--- src/rtl/noc_pkg.sv ---
// Shared defaults, flit type and error-bit positions for the mesh router port logic.
package noc_pkg;
   localparam int DEF_FLIT_W  = 16;
   localparam int DEF_DEPTH   = 4;
   localparam int DEF_CREDITS = 4;

   typedef logic [DEF_FLIT_W-1:0] flit_t;

   localparam int ERR_W      = 3;
   localparam int ERR_IN_OVF = 0;
   localparam int ERR_CR_UNF = 1;
   localparam int ERR_CR_OVF = 2;
endpackage

--- src/rtl/noc_credit_counter.sv ---
// Output-link credit counter: tracks free downstream slots and flags sticky
// underflow/overflow of the credit protocol.
module noc_credit_counter #(
   parameter int CREDITS = 4
) (
   input  logic clk,
   input  logic rst,
   input  logic send_i,
   input  logic credit_i,
   output logic can_send_o,
   output logic unf_err_o,
   output logic ovf_err_o
);
   localparam int CW = $clog2(CREDITS + 1);
   localparam logic [CW-1:0] CRED_MAX = CW'(CREDITS);

   logic [CW-1:0] cnt_p0;

   always_ff @(posedge clk or negedge rst) begin
      if (!rst) begin
         cnt_p0    <= CRED_MAX;
         unf_err_o <= 1'b0;
         ovf_err_o <= 1'b0;
      end else begin
         // a send and a returned credit in the same cycle cancel out
         case ({send_i, credit_i})
            2'b10: begin
               if (cnt_p0 == '0) unf_err_o <= 1'b1;
               else              cnt_p0    <= cnt_p0 - CW'(1);
            end
            2'b01: begin
               if (cnt_p0 == CRED_MAX) ovf_err_o <= 1'b1;
               else                    cnt_p0    <= cnt_p0 + CW'(1);
            end
            default: ;
         endcase
      end
   end

   assign can_send_o = (cnt_p0 != '0);
endmodule

--- src/rtl/noc_port_buffer.sv ---
// Per-port router flow control: input flit FIFO with credit return upstream,
// plus downstream credit tracking and sticky protocol-error flags.
module noc_port_buffer
   import noc_pkg::*;
#(
   parameter int FLIT_W  = DEF_FLIT_W,
   parameter int DEPTH   = DEF_DEPTH,
   parameter int CREDITS = DEF_CREDITS
) (
   input  logic              clk,
   input  logic              rst,
   input  logic [FLIT_W-1:0] link_flit_i,
   input  logic              link_valid_i,
   output logic              link_credit_o,
   output logic [FLIT_W-1:0] deq_flit_o,
   output logic              deq_valid_o,
   input  logic              deq_ready_i,
   input  logic              out_send_i,
   input  logic              out_credit_i,
   output logic              out_can_send_o,
   output logic [ERR_W-1:0]  err_o
);
   localparam int AW = $clog2(DEPTH);
   localparam int PW = AW + 1;

   logic [FLIT_W-1:0] mem [DEPTH];
   logic [PW-1:0]     head_p0, tail_p0;
   logic              empty, full, push, pop;
   logic              in_ovf_p0, credit_p1;
   logic              cr_unf, cr_ovf;

   assign empty = (head_p0 == tail_p0);
   assign full  = (head_p0[AW] != tail_p0[AW]) && (head_p0[AW-1:0] == tail_p0[AW-1:0]);
   assign pop   = !empty && deq_ready_i;
   // a pop frees the slot for a push arriving in the same cycle
   assign push  = link_valid_i && (!full || pop);

   always_ff @(posedge clk or negedge rst) begin
      if (!rst) begin
         head_p0   <= '0;
         tail_p0   <= '0;
         in_ovf_p0 <= 1'b0;
         credit_p1 <= 1'b0;
      end else begin
         if (pop)                    head_p0   <= head_p0 + PW'(1);
         if (push)                   tail_p0   <= tail_p0 + PW'(1);
         if (link_valid_i && !push)  in_ovf_p0 <= 1'b1;
         credit_p1 <= pop;
      end
   end

   always_ff @(posedge clk) begin
      if (push) mem[tail_p0[AW-1:0]] <= link_flit_i;
   end

   // stage p1: registered credit return, one pulse per dequeued flit
   assign link_credit_o = credit_p1;
   assign deq_valid_o   = !empty;
   assign deq_flit_o    = empty ? '0 : mem[head_p0[AW-1:0]];

   noc_credit_counter #(
      .CREDITS(CREDITS)
   ) u_credit_counter (
      .clk       (clk),
      .rst       (rst),
      .send_i    (out_send_i),
      .credit_i  (out_credit_i),
      .can_send_o(out_can_send_o),
      .unf_err_o (cr_unf),
      .ovf_err_o (cr_ovf)
   );

   always_comb begin
      err_o             = '0;
      err_o[ERR_IN_OVF] = in_ovf_p0;
      err_o[ERR_CR_UNF] = cr_unf;
      err_o[ERR_CR_OVF] = cr_ovf;
   end
endmodule

--- config.mk ---
export PLATFORM = asap7
export DESIGN_NAME = noc_port_buffer
export DESIGN_NICKNAME = d
export VERILOG_FILES = /design/src/rtl/noc_pkg.sv /design/src/rtl/noc_credit_counter.sv /design/src/rtl/noc_port_buffer.sv
export SDC_FILE = /design/constraint.sdc
export NUM_CORES = 1
export LEC_CHECK = 0
export ABC_CLOCK_PERIOD_IN_PS = 260
export BUFFER_PORTS_ARGS = -buffer_cell BUFx3_ASAP7_75t_R
export CAP_MARGIN = 30
export CORE_MARGIN = 1
export CORE_UTILIZATION = 31
export CORNER = BC
export CTS_BUF_LIST = BUFx16f_ASAP7_75t_R
export DETAILED_ROUTE_END_ITERATION = 8
export GPL_TIMING_DRIVEN = 1
export PLACE_DENSITY_LB_ADDON = 0.3
export SYNTH_ARGS = -nofsm -noshare
export SYNTH_HDL_FRONTEND = slang
export SYNTH_SLANG_ARGS = --single-unit
--- constraint.sdc ---
# times in ps, capacitances in fF
create_clock -name clk -period 260 [get_ports clk]
set_input_delay 52 -clock clk [delete_from_list [all_inputs] [get_ports clk]]
set_output_delay 52 -clock clk [all_outputs]
set_load 2 [all_outputs]
# Word level (Yosys, flattened, before mapping)

Memories as Yosys holds them, arrays and structs flattened.
Cells that the tools add are included.

Add/sub/neg operators: 4
Equal/unequal tests: 8
Mux-type cells: 6
Reductions and logical operators: 14

Operators by type and width:

| kind                | number |
|---|---|
| $mux 16             | 1 |
| $add 3x1->3 const B | 3 |
| $mux 3              | 2 |
| $pmux 3 s2          | 1 |
| $logic_and 1x1->1   | 4 |
| $ne 2x2->1 const B  | 2 |
| $reduce_and 2->1    | 2 |
| $eq 3x3->1          | 1 |
| $eq 3x3->1 const B  | 1 |
| $logic_not 1->1     | 3 |
| $logic_not 3->1     | 1 |
| $reduce_and 3->1    | 1 |
| $reduce_bool 3->1   | 1 |
| $sub 3x1->3 const B | 1 |
| $eq 2x1->1 const B  | 1 |
| $eq 2x2->1          | 1 |
| $eq 2x2->1 const B  | 1 |
| $mux 1              | 2 |
| $reduce_bool 2->1   | 1 |
| $logic_or 1x1->1    | 1 |
| $ne 1x1->1          | 1 |

Flip-flop bits (word level): 13
RAM bits: 64
Input bits: 22
Output and inout port bits: 22
Memories: 1

Memories:

| memory | depth | width | rd ports | clocked after Yosys merged registers in | wr ports | RTL line              | text |
|---|---|---|---|---|---|---|---|
| mem    | 4     | 16    | 1        | 0                                       | 1        | noc_port_buffer.sv:26 | `logic [FLIT_W-1:0] mem [DEPTH];` |

# Logic depth before layout (Yosys ltp)

Gate-level depths: netlist of run 1.

Depth in word-level cells: 7
Mapped depth: 8
Depth with buffers taken out: 4

# By module

A second synthesis of run 1 with hierarchy kept.

Cells, all modules: 440
Area, all modules: 56.585 um^2

By module, submodules not included:

| module             | times used | cells each | area each (um^2) | sequential area each (um^2) |
|---|---|---|---|---|
| noc_port_buffer    | 1          | 406        | 52.109           | 21.695 |
| noc_credit_counter | 1          | 34         | 4.476            | 1.895 |

# Least setup slack after synthesis of run 1

Ideal clock, no wire load.

Path type: register to output
Start point: register tail_p0[0]
End point: output deq_flit_o[10]
Arrival: 163.2 ps
Path slack: 44.8 ps
Stages on the path, launching flop included: 7
Path buffers: 3
Cell sequence: DFFASRHQNx1 BUFx6f XOR2x2 OR3x1 BUFx2 BUFx2 OA21x2

Cells in the longest elaborated chain, start to end: 2

Ends and longest elaborated chain:

| element                  | RTL line              | text |
|---|---|---|
| start: declaration       | noc_port_buffer.sv:27 | `logic [PW-1:0] head_p0, tail_p0;` |
| start signal: assignment | noc_port_buffer.sv:46 | `if (push) tail_p0 <= tail_p0 + PW'(1);` |
| $eq 3x3->1               | noc_port_buffer.sv:32 | `assign empty = (head_p0 == tail_p0);` |
| $mux 16                  | noc_port_buffer.sv:59 | `assign deq_flit_o = empty ? '0 : mem[head_p0[AW-1:0]];` |
| end: declaration         | noc_port_buffer.sv:15 | `output logic [FLIT_W-1:0] deq_flit_o,` |

Every way passes these cells.

# Worst setup path after layout of run 1

Start point: register head_p0[1]
End point: output deq_flit_o[2]

Cells in the longest elaborated chain, start to end: 2
Elaborated cells on any way between the ends: 3

Ends and longest elaborated chain:

| element                                    | RTL line              | text |
|---|---|---|
| start: declaration                         | noc_port_buffer.sv:27 |  |
| start signal: assignment                   | noc_port_buffer.sv:45 | `if (pop) head_p0 <= head_p0 + PW'(1);` |
| $mem_v2 4x16 or $eq 3x3->1 (tied branches) | n/a                   |  |
| $mux 16 (*)                                | noc_port_buffer.sv:59 |  |

Every way passes the cells marked *; elsewhere a longest branch is shown, timed or not.

==> out/results.tsv, run 1 <==
stage	metric	value	unit
sta	clk_skew	2.96	ps
detailed_routing	final wirelength	1.26	mm
synthesis	Post-Synthesis Cell Area	56.6	um2
cts	TritonCTS Buffers	9	
cts	Clock Tree Buf Depth	2	
worst_setup_path	worst reg-to-reg setup slack	16	ps
pwr	leakage	39.6	nW
sta	worst-margin pin slew	90.3	ps
synthesis	syn avg cell area	0.130	um2
worst_setup_path	Setup CP Type	reg -> out	
detailed_routing	DR DRC count	0	
worst_setup_path	WP data arrival	201	ps
global_routing	via count of the first global-routing pass	3589	
detailed_routing	initial DRC count	85	
sta	final setup fails	0	
worst_setup_path	worst r2r dst	tail_p0[2]$_DFFE_PN0P_	
final_layout	Design Area, Final	65.8	um2
min_path	Hold Crit Class	in -> async	
sta	final hold violation count	0	
worst_setup_path	critical path endpoint category	primary output	
synthesis	ys async rst share	16.9	%
synthesis	Cell variety after synth	31	
synthesis	Ys Warns	1	
sta	max-slew violation count	0	
floorplanning	starting density of the core	31.8	%
placed_design	Final HPWL DP	803	um
cts	clock slew at reported path FFs	10	ps
synthesis	Cells after Synth	437	
run	number of max-cap violations	0	
detailed_routing	via/cell ratio	6.67	
floorplanning	core area	178	um2
synthesis	Synth Register Bits	77	
floorplanning	I/O pin cnt	44	
sta	slew margin rel.	71.8	%
synthesis	largest area contributor in the netlist	DFFHQNx1	
cts	Clk Latency, worst-skew pair	38	ps
synthesis	top cells by count, synth	DFFHQNx1 (64), INVx1 (64), AND3x1 (39), OA21x2 (34)	
cts	clk root buf	BUFx16f	
floorplanning	Die Y-Extent	15.5	um
synthesis	top cells by area, synth	DFFHQNx1 (33%), DFFASRHQNx1 (8.7%), OA211x2 (6.8%)	
cts	# hold bufs at CTS	0	
detailed_routing	Final ANT Viol Nets	0	
synthesis	sequential-to-total area share from yosys stat	41.6	%
synthesis	area share of the largest cell type after synthesis	32.9	%
sta	post-route minimum period	253	ps
worst_setup_path	number of cells on the worst reg-to-reg path	6	
worst_setup_path	crit path max fanout	13	
final_layout	share of layout cells above drive strength 1	40.2	%
pwr	Pwr Density	48400	mW/mm2
global_routing	gr ovfl total	0	
cts	CTS tree	built	
cts	clk sinks	77	
worst_setup_path	WP data required	208	ps
floorplanning	Cell Rows	49	
final_layout	Inserted Diodes	0	
run_status	status	finished clean	
global_routing	largest net degree at the start of global routing	28	
placed_design	IO buf count	43	
floorplanning	DIE AREA	241	um2
detailed_routing	DR pass1 iterations	3	
cts	H-tree depth	3	
placed_design	GPL Wtd Cong	0.551	
sta	Max Freq	3950	MHz
final_layout	Final #Nets	512	
synthesis	Most used DFF post-synth	DFFHQNx1	
global_routing	global-route wire length before repair	1.91	mm
global_routing	GRT Total Usage	6.43	%
worst_setup_path	startpoint types	flip-flop	
placed_design	area post-placement	61.4	um2
detailed_routing	DR vias	3954	
worst_setup_path	origin of the critical flop-to-flop path	head_p0[1]$_DFFE_PN0P_	
detailed_routing	Routed WL per cell	2.13	um
pwr	Peak VDD IR	0.00816	V
floorplanning	Die X	15.5	um
final_layout	synth-to-layout area growth	16.2	%
sta	Tcrit/Tclk final	97.4	%
pwr	Pwr Total	3.18	mW
[cell families (layout without fill, tap and decap cells)]
kind of cell	Yosys count	after routing	synth area share [%]
buffers and inverters	103	149	12.3
xor gates and xnor gates	13	13	3.76
DFF	77	77	41.6
and+or+nand+nor	107	107	17.1
other	1	13	0.0772
AOI/OAI and AO/OA	136	136	25.2
[metal layers]
| metal | global-route usage [%] | wire (um) | vias to the layer above |
|---|---|---|---|
| M3 | 12.6 | 605 | 191 |
| M5 | 1.43 | 31 | 0 |
| M4 | 2.91 | 114 | 33 |
| M7 | 0 | 0 | - |
| M2 | 14.4 | 509 | 2192 |
| M1 | - | - | 1538 |
| M6 | 0 | 0 | 0 |
[registers in the layout, summed over array words and instances (netlist names)]
signal                      count
head_p0                         3
in_ovf_p0                       1
link_credit_o                   1
mem                            64
tail_p0                         3
u_credit_counter.cnt_p0         3
u_credit_counter.ovf_err_o      1
u_credit_counter.unf_err_o      1
[power by group]
group          total (mW)  internal [mW]  switching, mW  leakage [nW]
registers           0.974          0.843          0.131          11.4
clock network       0.526          0.324          0.202          3.21
logic                1.68          0.932          0.751          25.0
total                3.18           2.10           1.08          39.6
[worst max-delay path by stage]
| stage | from | endpoint | slack (ps) |
|---|---|---|---|
| after floorplan | tail_p0[0]$_DFFE_PN0P_ | deq_flit_o[10] | 45 |
| after global placement | head_p0[1]$_DFFE_PN0P_ | deq_flit_o[2] | 31 |
| after detailed placement | head_p0[1]$_DFFE_PN0P_ | deq_flit_o[2] | 32 |
| after CTS | tail_p0[2]$_DFFE_PN0P_ | deq_flit_o[15] | 3 |
| after global routing | head_p0[1]$_DFFE_PN0P_ | deq_flit_o[2] | -0.2 |
| final | head_p0[1]$_DFFE_PN0P_ | deq_flit_o[2] | 7 |
[cell usage in the layout, fill, tap and decap left out]
| master | count |
|---|---|
| AND2x2 | 1 |
| AND2x4 | 1 |
| AND3x1 | 39 |
| AND3x2 | 1 |
| AND4x1 | 3 |
| AO21x1 | 23 |
| AO21x2 | 29 |
| AOI21x1 | 16 |
| BUFx10 | 1 |
| BUFx12f | 1 |
| BUFx16f | 9 |
| BUFx3 | 61 |
| BUFx4 | 2 |
| BUFx4f | 1 |
| BUFx6f | 3 |
| DFFASRHQNx1 | 13 |
| DFFHQNx1 | 64 |
| INVx1 | 65 |
| INVx2 | 2 |
| INVx3 | 4 |
| NAND2x1 | 33 |
| NAND2x2 | 2 |
| NOR2x1 | 2 |
| NOR2x2 | 1 |
| OA211x2 | 33 |
| OA21x2 | 34 |
| OAI21x1 | 1 |
| OR2x2 | 2 |
| OR3x1 | 20 |
| OR3x2 | 1 |
| OR4x1 | 1 |
| TIEHIx1 | 13 |
| XNOR2x1 | 2 |
| XNOR2x2 | 7 |
| XOR2x1 | 1 |
| XOR2x2 | 3 |
[layout make-up]
type | instances | area, um2
fillers | 902 | 112
multi-input cells | 256 | 26.1
flip-flops and latches | 77 | 23.6
repair buffers | 69 | 6.56
clock buffers | 9 | 2.89
well taps | 98 | 2.86
inverters | 64 | 2.80
tie cells | 13 | 0.569
clock inverters | 7 | 0.452
[critical path: stages (launching register included)]
cell and delay [ps]:
DFFASRHQNx1 51, BUFx10 24, BUFx12f 15, NAND2x1 8, OA211x2 26, OA21x2 17, BUFx3 14
[repair_timing]
item / in CTS / in global routing
gates cloned: 1 / 1
gates resized for setup: 2 / 2
setup endpoints to repair: 16 / 15
hold endpoints to repair: 0 / 0
setup buffers: 5 / 2
[through the flow]
step	TNS [ps]	setup WS (ps)	utilization (%)	cells	hold slack, ps
CTS	0	3.28	36.8	590	13.3
global placement	0	30.6	34.5	568	44.8
global route	-0.168	-0.168	37.0	593	12.8
detailed placement	0	31.5	34.5	568	44.6
floorplan	0	44.8	-	449	26.2
finish	0	6.72	37.0	593	12.6
(Power assumes the default switching activity.)
==> inputs of run 2 (changes only) <==
Settings changed: CORE_ASPECT_RATIO from default to 0.6.
==> out/results.tsv, run 2 (synthesis gave the netlist of run 1 again) <==
stage	metric	value	unit	change
run_status	status	finished clean		
pwr	Clock power frac	18.0	%	+1.5 points
detailed_routing	M4 WL	117	um	+2.6%
cts	Clock Tree Buf Depth	2		unchanged
final_layout	synth-to-layout area growth	15.9	%	
final_layout	commonest non-fill, non-tap cells in the layout	INVx1 (65), DFFHQNx1 (64), BUFx3 (60)		
worst_setup_path	critical path endpoint category	primary output		
detailed_routing	M2 wire length	549	um	+7.9%
detailed_routing	final wirelength	1.19	mm	-5.7%
global_routing	via count of the first global-routing pass	3570		-0.53%
detailed_routing	DR DRC count	0		unchanged
placed_design	Final HPWL DP	810	um	+0.86%
worst_setup_path	crit path max fanout	7		-6
placed_design	IO buf count	43		unchanged
pwr	leakage	40.5	nW	+2.2%
detailed_routing	Routed WL per cell	2.10	um	-1.0%
floorplanning	core area	178	um2	+0.29%
worst_setup_path	WP data required	208	ps	about the same
sta	Tcrit/Tclk final	98.9	%	+1.5 points
floorplanning	I/O pin cnt	44		unchanged
sta	Max Freq	3890	MHz	-1.5%
cts	clock slew at reported path FFs	8	ps	-2 ps
placed_design	GPL Wtd Cong	0.548		-0.49%
worst_setup_path	CP cell instances	BUFx3 -> XOR2x1 -> OR3x2 -> BUFx3 -> OA21x2 -> BUFx3		
final_layout	Fillers	845		-6.3%
final_layout	max reg flops	64		unchanged
sta	max-slew violation count	0		unchanged
pwr	Pwr Density	49400	mW/mm2	+2.3%
sta	clk_skew	4.71	ps	+1.75 ps
worst_setup_path	WP data arrival	205	ps	+4 ps
worst_setup_path	Setup CP Type	reg -> out		
pwr	register share of total power	30.3	%	-0.3 points
floorplanning	Die Y-Extent	12.5	um	-20%
detailed_routing	Final ANT Viol Nets	0		unchanged
final_layout	Design Area, Final	65.7	um2	-0.22%
floorplanning	Die X	19.5	um	+25%
cts	CTS tree	built		
floorplanning	Cell Rows	38		-22%
detailed_routing	initial DRC count	92		+8.2%
cts	H-tree depth	3		unchanged
cts	Clk Latency, worst-skew pair	38	ps	about the same
detailed_routing	via/cell ratio	7.00		+5.0%
detailed_routing	M3 WL post-DR	489	um	-19%
final_layout	Final #Nets	507		-0.98%
final_layout	most common cell after layout, fill and taps aside	INVx1		
worst_setup_path	Crit path top cell by count	BUFx3		
sta	worst-margin pin slew	81.0	ps	-9.36 ps
sta	slew margin rel.	74.7	%	+2.9 points
worst_setup_path	worst r2r dst	tail_p0[2]$_DFFE_PN0P_		
worst_setup_path	critical path's top delay family	buffers and inverters		
final_layout	Inserted Diodes	0		unchanged
min_path	Hold Crit Class	in -> async		
worst_setup_path	number of cells on the worst reg-to-reg path	6		unchanged
worst_setup_path	startpoint types	flip-flop		
cts	clk sinks	77		unchanged
detailed_routing	DR pass1 iterations	2		-1
sta	final hold violation count	0		unchanged
sta	post-route minimum period	257	ps	+3.89 ps
global_routing	gr ovfl total	0		unchanged
pwr	P_int	2.17	mW	+3.3%
global_routing	largest net degree at the start of global routing	68		+140%
run	number of max-cap violations	0		unchanged
pwr	Combinational Power Share	51.7	%	-1.2 points
sta	RSZ-0062 raised after global routing	true		
sta	setup tns final	0	ps	unchanged
floorplanning	starting density of the core	31.8	%	-0.091 points
pwr	Sw Share	33.2	%	-0.82 points
pwr	Peak VDD IR	0.0110	V	+35%
placed_design	area post-placement	60.9	um2	-0.85%
worst_setup_path	critical path's largest stage delay	52	ps	about the same
detailed_routing	DR vias	3956		+0.051%
cts	TritonCTS Buffers	9		unchanged
detailed_routing	max layer used	M5		
global_routing	global-route wire length before repair	1.84	mm	-3.5%
floorplanning	DIE AREA	243	um2	+0.73%
global_routing	GRT Total Usage	6.12	%	-0.31 points
worst_setup_path	origin of the critical flop-to-flop path	head_p0[1]$_DFFE_PN0P_		
cts	clk root buf	BUFx16f		
sta	final setup fails	0		unchanged
pwr	Sw Pwr	1.08	mW	-0.42%
worst_setup_path	worst reg-to-reg setup slack	29	ps	+13 ps
worst_setup_path	CP bufs+invs	3		unchanged
worst_setup_path	slowest stage cell, crit path	DFFASRHQNx1		
final_layout	share of layout cells above drive strength 1	40.7	%	+0.49 points
==> run 2: changes by cell type in the layout (fill, tap and decap cells not counted), sizes merged <==
cell	delta
INV	-3
BUF	-3
==> run 2: final cells by class <==
type	instances	area (um2)	area share, %
Tap cell	76	2.22	3.38
Tie cell	13	0.569	0.866
Inverter	64	2.80	4.26
Sequential cell	77	23.6	35.9
Multi-Input combinational cell	256	26.4	40.3
Clock inverter	4	0.219	0.333
Timing Repair Buffer	64	6.30	9.59
Clock buffer	11	3.53	5.37
==> run 2: worst register-to-register path, stage delays in order (launching register included) <==
cell and delay [ps]:
DFFASRHQNx1 52, BUFx3 22, BUFx16f 21, XNOR2x2 27, AND4x1 35, NOR2x2 32, XNOR2x2 30
==> run 2: worst max-delay path by stage <==
stage,startpoint,to,slack (ps),depth (start not counted)
after floorplan,tail_p0[0]$_DFFE_PN0P_,deq_flit_o[10],45,6
after detailed placement,head_p0[1]$_DFFE_PN0P_,tail_p0[2]$_DFFE_PN0P_,31,5
after global routing,head_p0[1]$_DFFE_PN0P_,deq_flit_o[13],-4,5
after CTS,head_p0[0]$_DFFE_PN0P_,deq_flit_o[0],4,5
final,head_p0[1]$_DFFE_PN0P_,deq_flit_o[6],3,6
after global placement,head_p0[1]$_DFFE_PN0P_,tail_p0[2]$_DFFE_PN0P_,33,5
==> run 2: what timing repair did <==
item                       4_1_cts  5_1_grt
resized for setup                0       10
hold buffers                     0        0
setup buffers                    0        2
setup endpoints to repair        0       13
==> run 2: stage by stage <==
stage               power [mW]  util [%]  setup slack [ps]  hold slack [ps]  cells
finish                    3.25      36.8              2.83             12.9    565
CTS                       3.19      36.2              3.59             12.4    561
detailed placement        2.61      34.1              31.2             44.9    546
global placement          2.60      34.1              33.4             44.8    546
floorplan                 2.32         -              44.8             26.2    449
global route              3.36      36.8             -4.13             11.0    565
==> run 2: power by group through the flow <==
stage	Combinational [mW]	Clock, mW	Sequential, mW
after floorplan	1.35	0	0.968
after global placement	1.61	0	0.988
after detailed placement	1.62	0	0.990
after CTS	1.62	0.587	0.979
after global routing	1.76	0.602	0.996
final	1.68	0.583	0.984
==> run 2: metal layers <==
| layer | vias to the layer above | track usage (%) |
|---|---|---|
| M2 | 2180 | 15.4 |
| M3 | 217 | 10.6 |
| M4 | 33 | 2.50 |
| M6 | 0 | 0 |
| M7 | - | 0 |
| M5 | 0 | 1.57 |
| M1 | 1526 | - |
==> inputs of run 3 (changes only) <==
Settings changed: BUFFER_PORTS_ARGS -buffer_cell BUFx3_ASAP7_75t_R to -buffer_cell BUFx2_ASAP7_75t_R.
==> out/results.tsv, run 3 (synthesis gave the netlist of run 1 again) <==
stage	metric	value	unit	change
global_routing	via count of the first global-routing pass	3737		+4.7%
pwr	P_int	2.21	mW	+1.9%
final_layout	multi-input logic area	26.7	um2	+0.83%
sta	clk_skew	3.40	ps	-1.31 ps
pwr	Pwr Total	3.34	mW	+2.9%
pwr	Combinational Power Share	52.6	%	+0.9 points
pwr	register share of total power	29.5	%	-0.8 points
sta	Max Freq	3890	MHz	about the same
global_routing	GR M4 Demand/Resource	2.07	%	-0.43 points
worst_setup_path	critical path's largest stage delay	42	ps	-10 ps
detailed_routing	final wirelength	1.27	mm	+7.1%
detailed_routing	Routed WL per cell	2.21	um	+4.9%
pwr	Sw Pwr	1.13	mW	+4.8%
final_layout	FF+latch area	23.6	um2	unchanged
run_status	status	finished clean		
worst_setup_path	Crit path top cell by count	BUFx3		
cts	Clk Latency, worst-skew pair	37	ps	about the same
cts	# hold bufs at CTS	0		unchanged
floorplanning	starting density of the core	31.8	%	unchanged
floorplanning	core area	178	um2	unchanged
cts	TritonCTS Buffers	9		unchanged
worst_setup_path	slowest stage cell, crit path	DFFASRHQNx1		
final_layout	commonest non-fill, non-tap cells in the layout	INVx1 (64), DFFHQNx1 (64), AND3x1 (39)		
worst_setup_path	WP data arrival	205	ps	about the same
detailed_routing	DR pass1 iterations	3		+1
global_routing	gr ovfl total	0		unchanged
pwr	Sw Share	33.8	%	+0.62 points
sta	worst-margin pin slew	74.8	ps	-6.14 ps
detailed_routing	DR vias	4081		+3.2%
detailed_routing	DR DRC count	0		unchanged
sta	RSZ-0062 raised after global routing	true		
cts	clk sinks	77		unchanged
sta	slew margin rel.	76.6	%	+1.9 points
placed_design	Setup WS pre-CTS	29.6	ps	-1.57 ps
pwr	Peak VDD IR	0.0108	V	-2.0%
floorplanning	Die Y-Extent	12.5	um	unchanged
final_layout	Design Area, Final	67.2	um2	+2.3%
global_routing	GRT Total Usage	6.37	%	+0.26 points
placed_design	IO buf count	43		unchanged
placed_design	area post-placement	60.4	um2	-0.79%
cts	clk root buf	BUFx16f		
worst_setup_path	worst reg-to-reg setup slack	28	ps	about the same
worst_setup_path	WP data required	208	ps	about the same
final_layout	fin util	37.6	%	+0.84 points
sta	Tcrit/Tclk final	98.8	%	about the same
pwr	Pwr Density	49700	mW/mm2	+0.59%
worst_setup_path	Setup CP Type	reg -> out		
worst_setup_path	critical path endpoint category	primary output		
floorplanning	Cell Rows	38		unchanged
final_layout	max reg flops	64		unchanged
detailed_routing	initial DRC count	133		+45%
final_layout	Inserted Diodes	0		unchanged
cts	CTS tree	built		
sta	final setup fails	0		unchanged
sta	final hold violation count	0		unchanged
global_routing	global-route wire length before repair	1.92	mm	+4.5%
worst_setup_path	crit path max fanout	8		+1
final_layout	share of layout cells above drive strength 1	42.9	%	+2.2 points
placed_design	GPL Wtd Cong	0.576		+5.2%
cts	Clock Tree Buf Depth	2		unchanged
sta	post-route minimum period	257	ps	-0.229 ps
floorplanning	Die X	19.5	um	unchanged
worst_setup_path	startpoint types	flip-flop		
global_routing	grt M2 use	16.4	%	+1.0 points
run	number of max-cap violations	0		unchanged
final_layout	Fillers	840		-0.59%
pwr	leakage	41.7	nW	+2.9%
global_routing	largest net degree at the start of global routing	35		-49%
global_routing	grt M3 use	11.3	%	+0.75 points
detailed_routing	via/cell ratio	7.07		+1.0%
min_path	Hold Crit Class	in -> async		
final_layout	synth-to-layout area growth	18.6	%	
detailed_routing	Final ANT Viol Nets	0		unchanged
worst_setup_path	CP cell instances	BUFx3 -> BUFx24 -> BUFx3 -> NAND2x2 -> OA211x2 -> OA21x2 -> BUFx3		
global_routing	busiest grt layer	M2		
final_layout	Final #Nets	518		+2.2%
cts	H-tree depth	3		unchanged
floorplanning	DIE AREA	243	um2	unchanged
sta	max-slew violation count	0		unchanged
cts	clock slew at reported path FFs	9	ps	about the same
sta	worst setup margin	3.06	ps	+0.229 ps
pwr	Clock power frac	18.0	%	about the same
placed_design	Final HPWL DP	816	um	+0.73%
floorplanning	I/O pin cnt	44		unchanged
run 3: cell count changes in the layout (fill, tap and decap cells not counted), sizes merged:
cell  previous run  this run
BUF             75        86
INV             68        69
run 3: per-layer routing:
metal  wire length (um)  up-vias  share of wire (%)
M5                   25        0                2.0
M2                  592     2268                 46
M3                  540      235                 42
M7                    0        -                  0
M6                    0        0                  0
M1                    -     1549                  -
M4                  115       29                9.0
run 3: power groups by stage:
stage / clock [mW] / sequential, mW / combinational [mW]
floorplan: 0 / 0.968 / 1.35
global placement: 0 / 0.987 / 1.57
detailed placement: 0 / 0.989 / 1.58
CTS: 0.603 / 0.975 / 1.63
global route: 0.617 / 0.996 / 1.83
finish: 0.600 / 0.985 / 1.76
run 3: through the flow:
step	TNS [ps]	hold WS (ps)	cells
global route	-11.7	18.6	577
global placement	0	44.6	547
finish	0	19.2	577
detailed placement	0	44.7	547
CTS	0	17.6	567
floorplan	0	26.2	449
run 3: final timing paths:
path / from / endpoint / cells past startpoint
min in group clk: link_flit_i[0] / mem[1][0]$_DFFE_PP_ / 2
max reg2reg: head_p0[1]$_DFFE_PN0P_ / tail_p0[2]$_DFFE_PN0P_ / 7
max in group asynchronous: rst / u_credit_counter.cnt_p0[2]$_DFFE_PN1P_ / 1
max: head_p0[1]$_DFFE_PN0P_ / deq_flit_o[13] / 7
min reg2reg: mem[2][14]$_DFFE_PP_ / mem[2][14]$_DFFE_PP_ / 2
min: rst / u_credit_counter.unf_err_o$_DFFE_PN0P_ / 1
run 3: timing repair:
| item | CTS | global route |
|---|---|---|
| gates resized for setup | 1 | 17 |
| gates cloned | 1 | 2 |
| endpoints found under the setup margin | 16 | 9 |
| pin swaps | 0 | 10 |
| hold endpoints to repair | 0 | 0 |
| setup buffers | 3 | 8 |
run 3: final cells by class:
cell class / count / area share [%]
multi-input cells: 256 / 39.7
flip-flops and latches: 77 / 35.1
repair buffers: 75 / 11.1
clock buffers: 11 / 5.25
inverters: 64 / 4.19
well taps: 76 / 3.30
tie cells: 13 / 0.847
clock inverters: 5 / 0.521
run 3: critical path, delay by kind of cell, from the launching register on:
kind | cells | cell delay [ps]
flip-flops | 1 | 42
AND/OR/NAND/NOR | 1 | 6
buffers and inverters | 4 | 68
AO/OA/AOI/OAI | 2 | 43
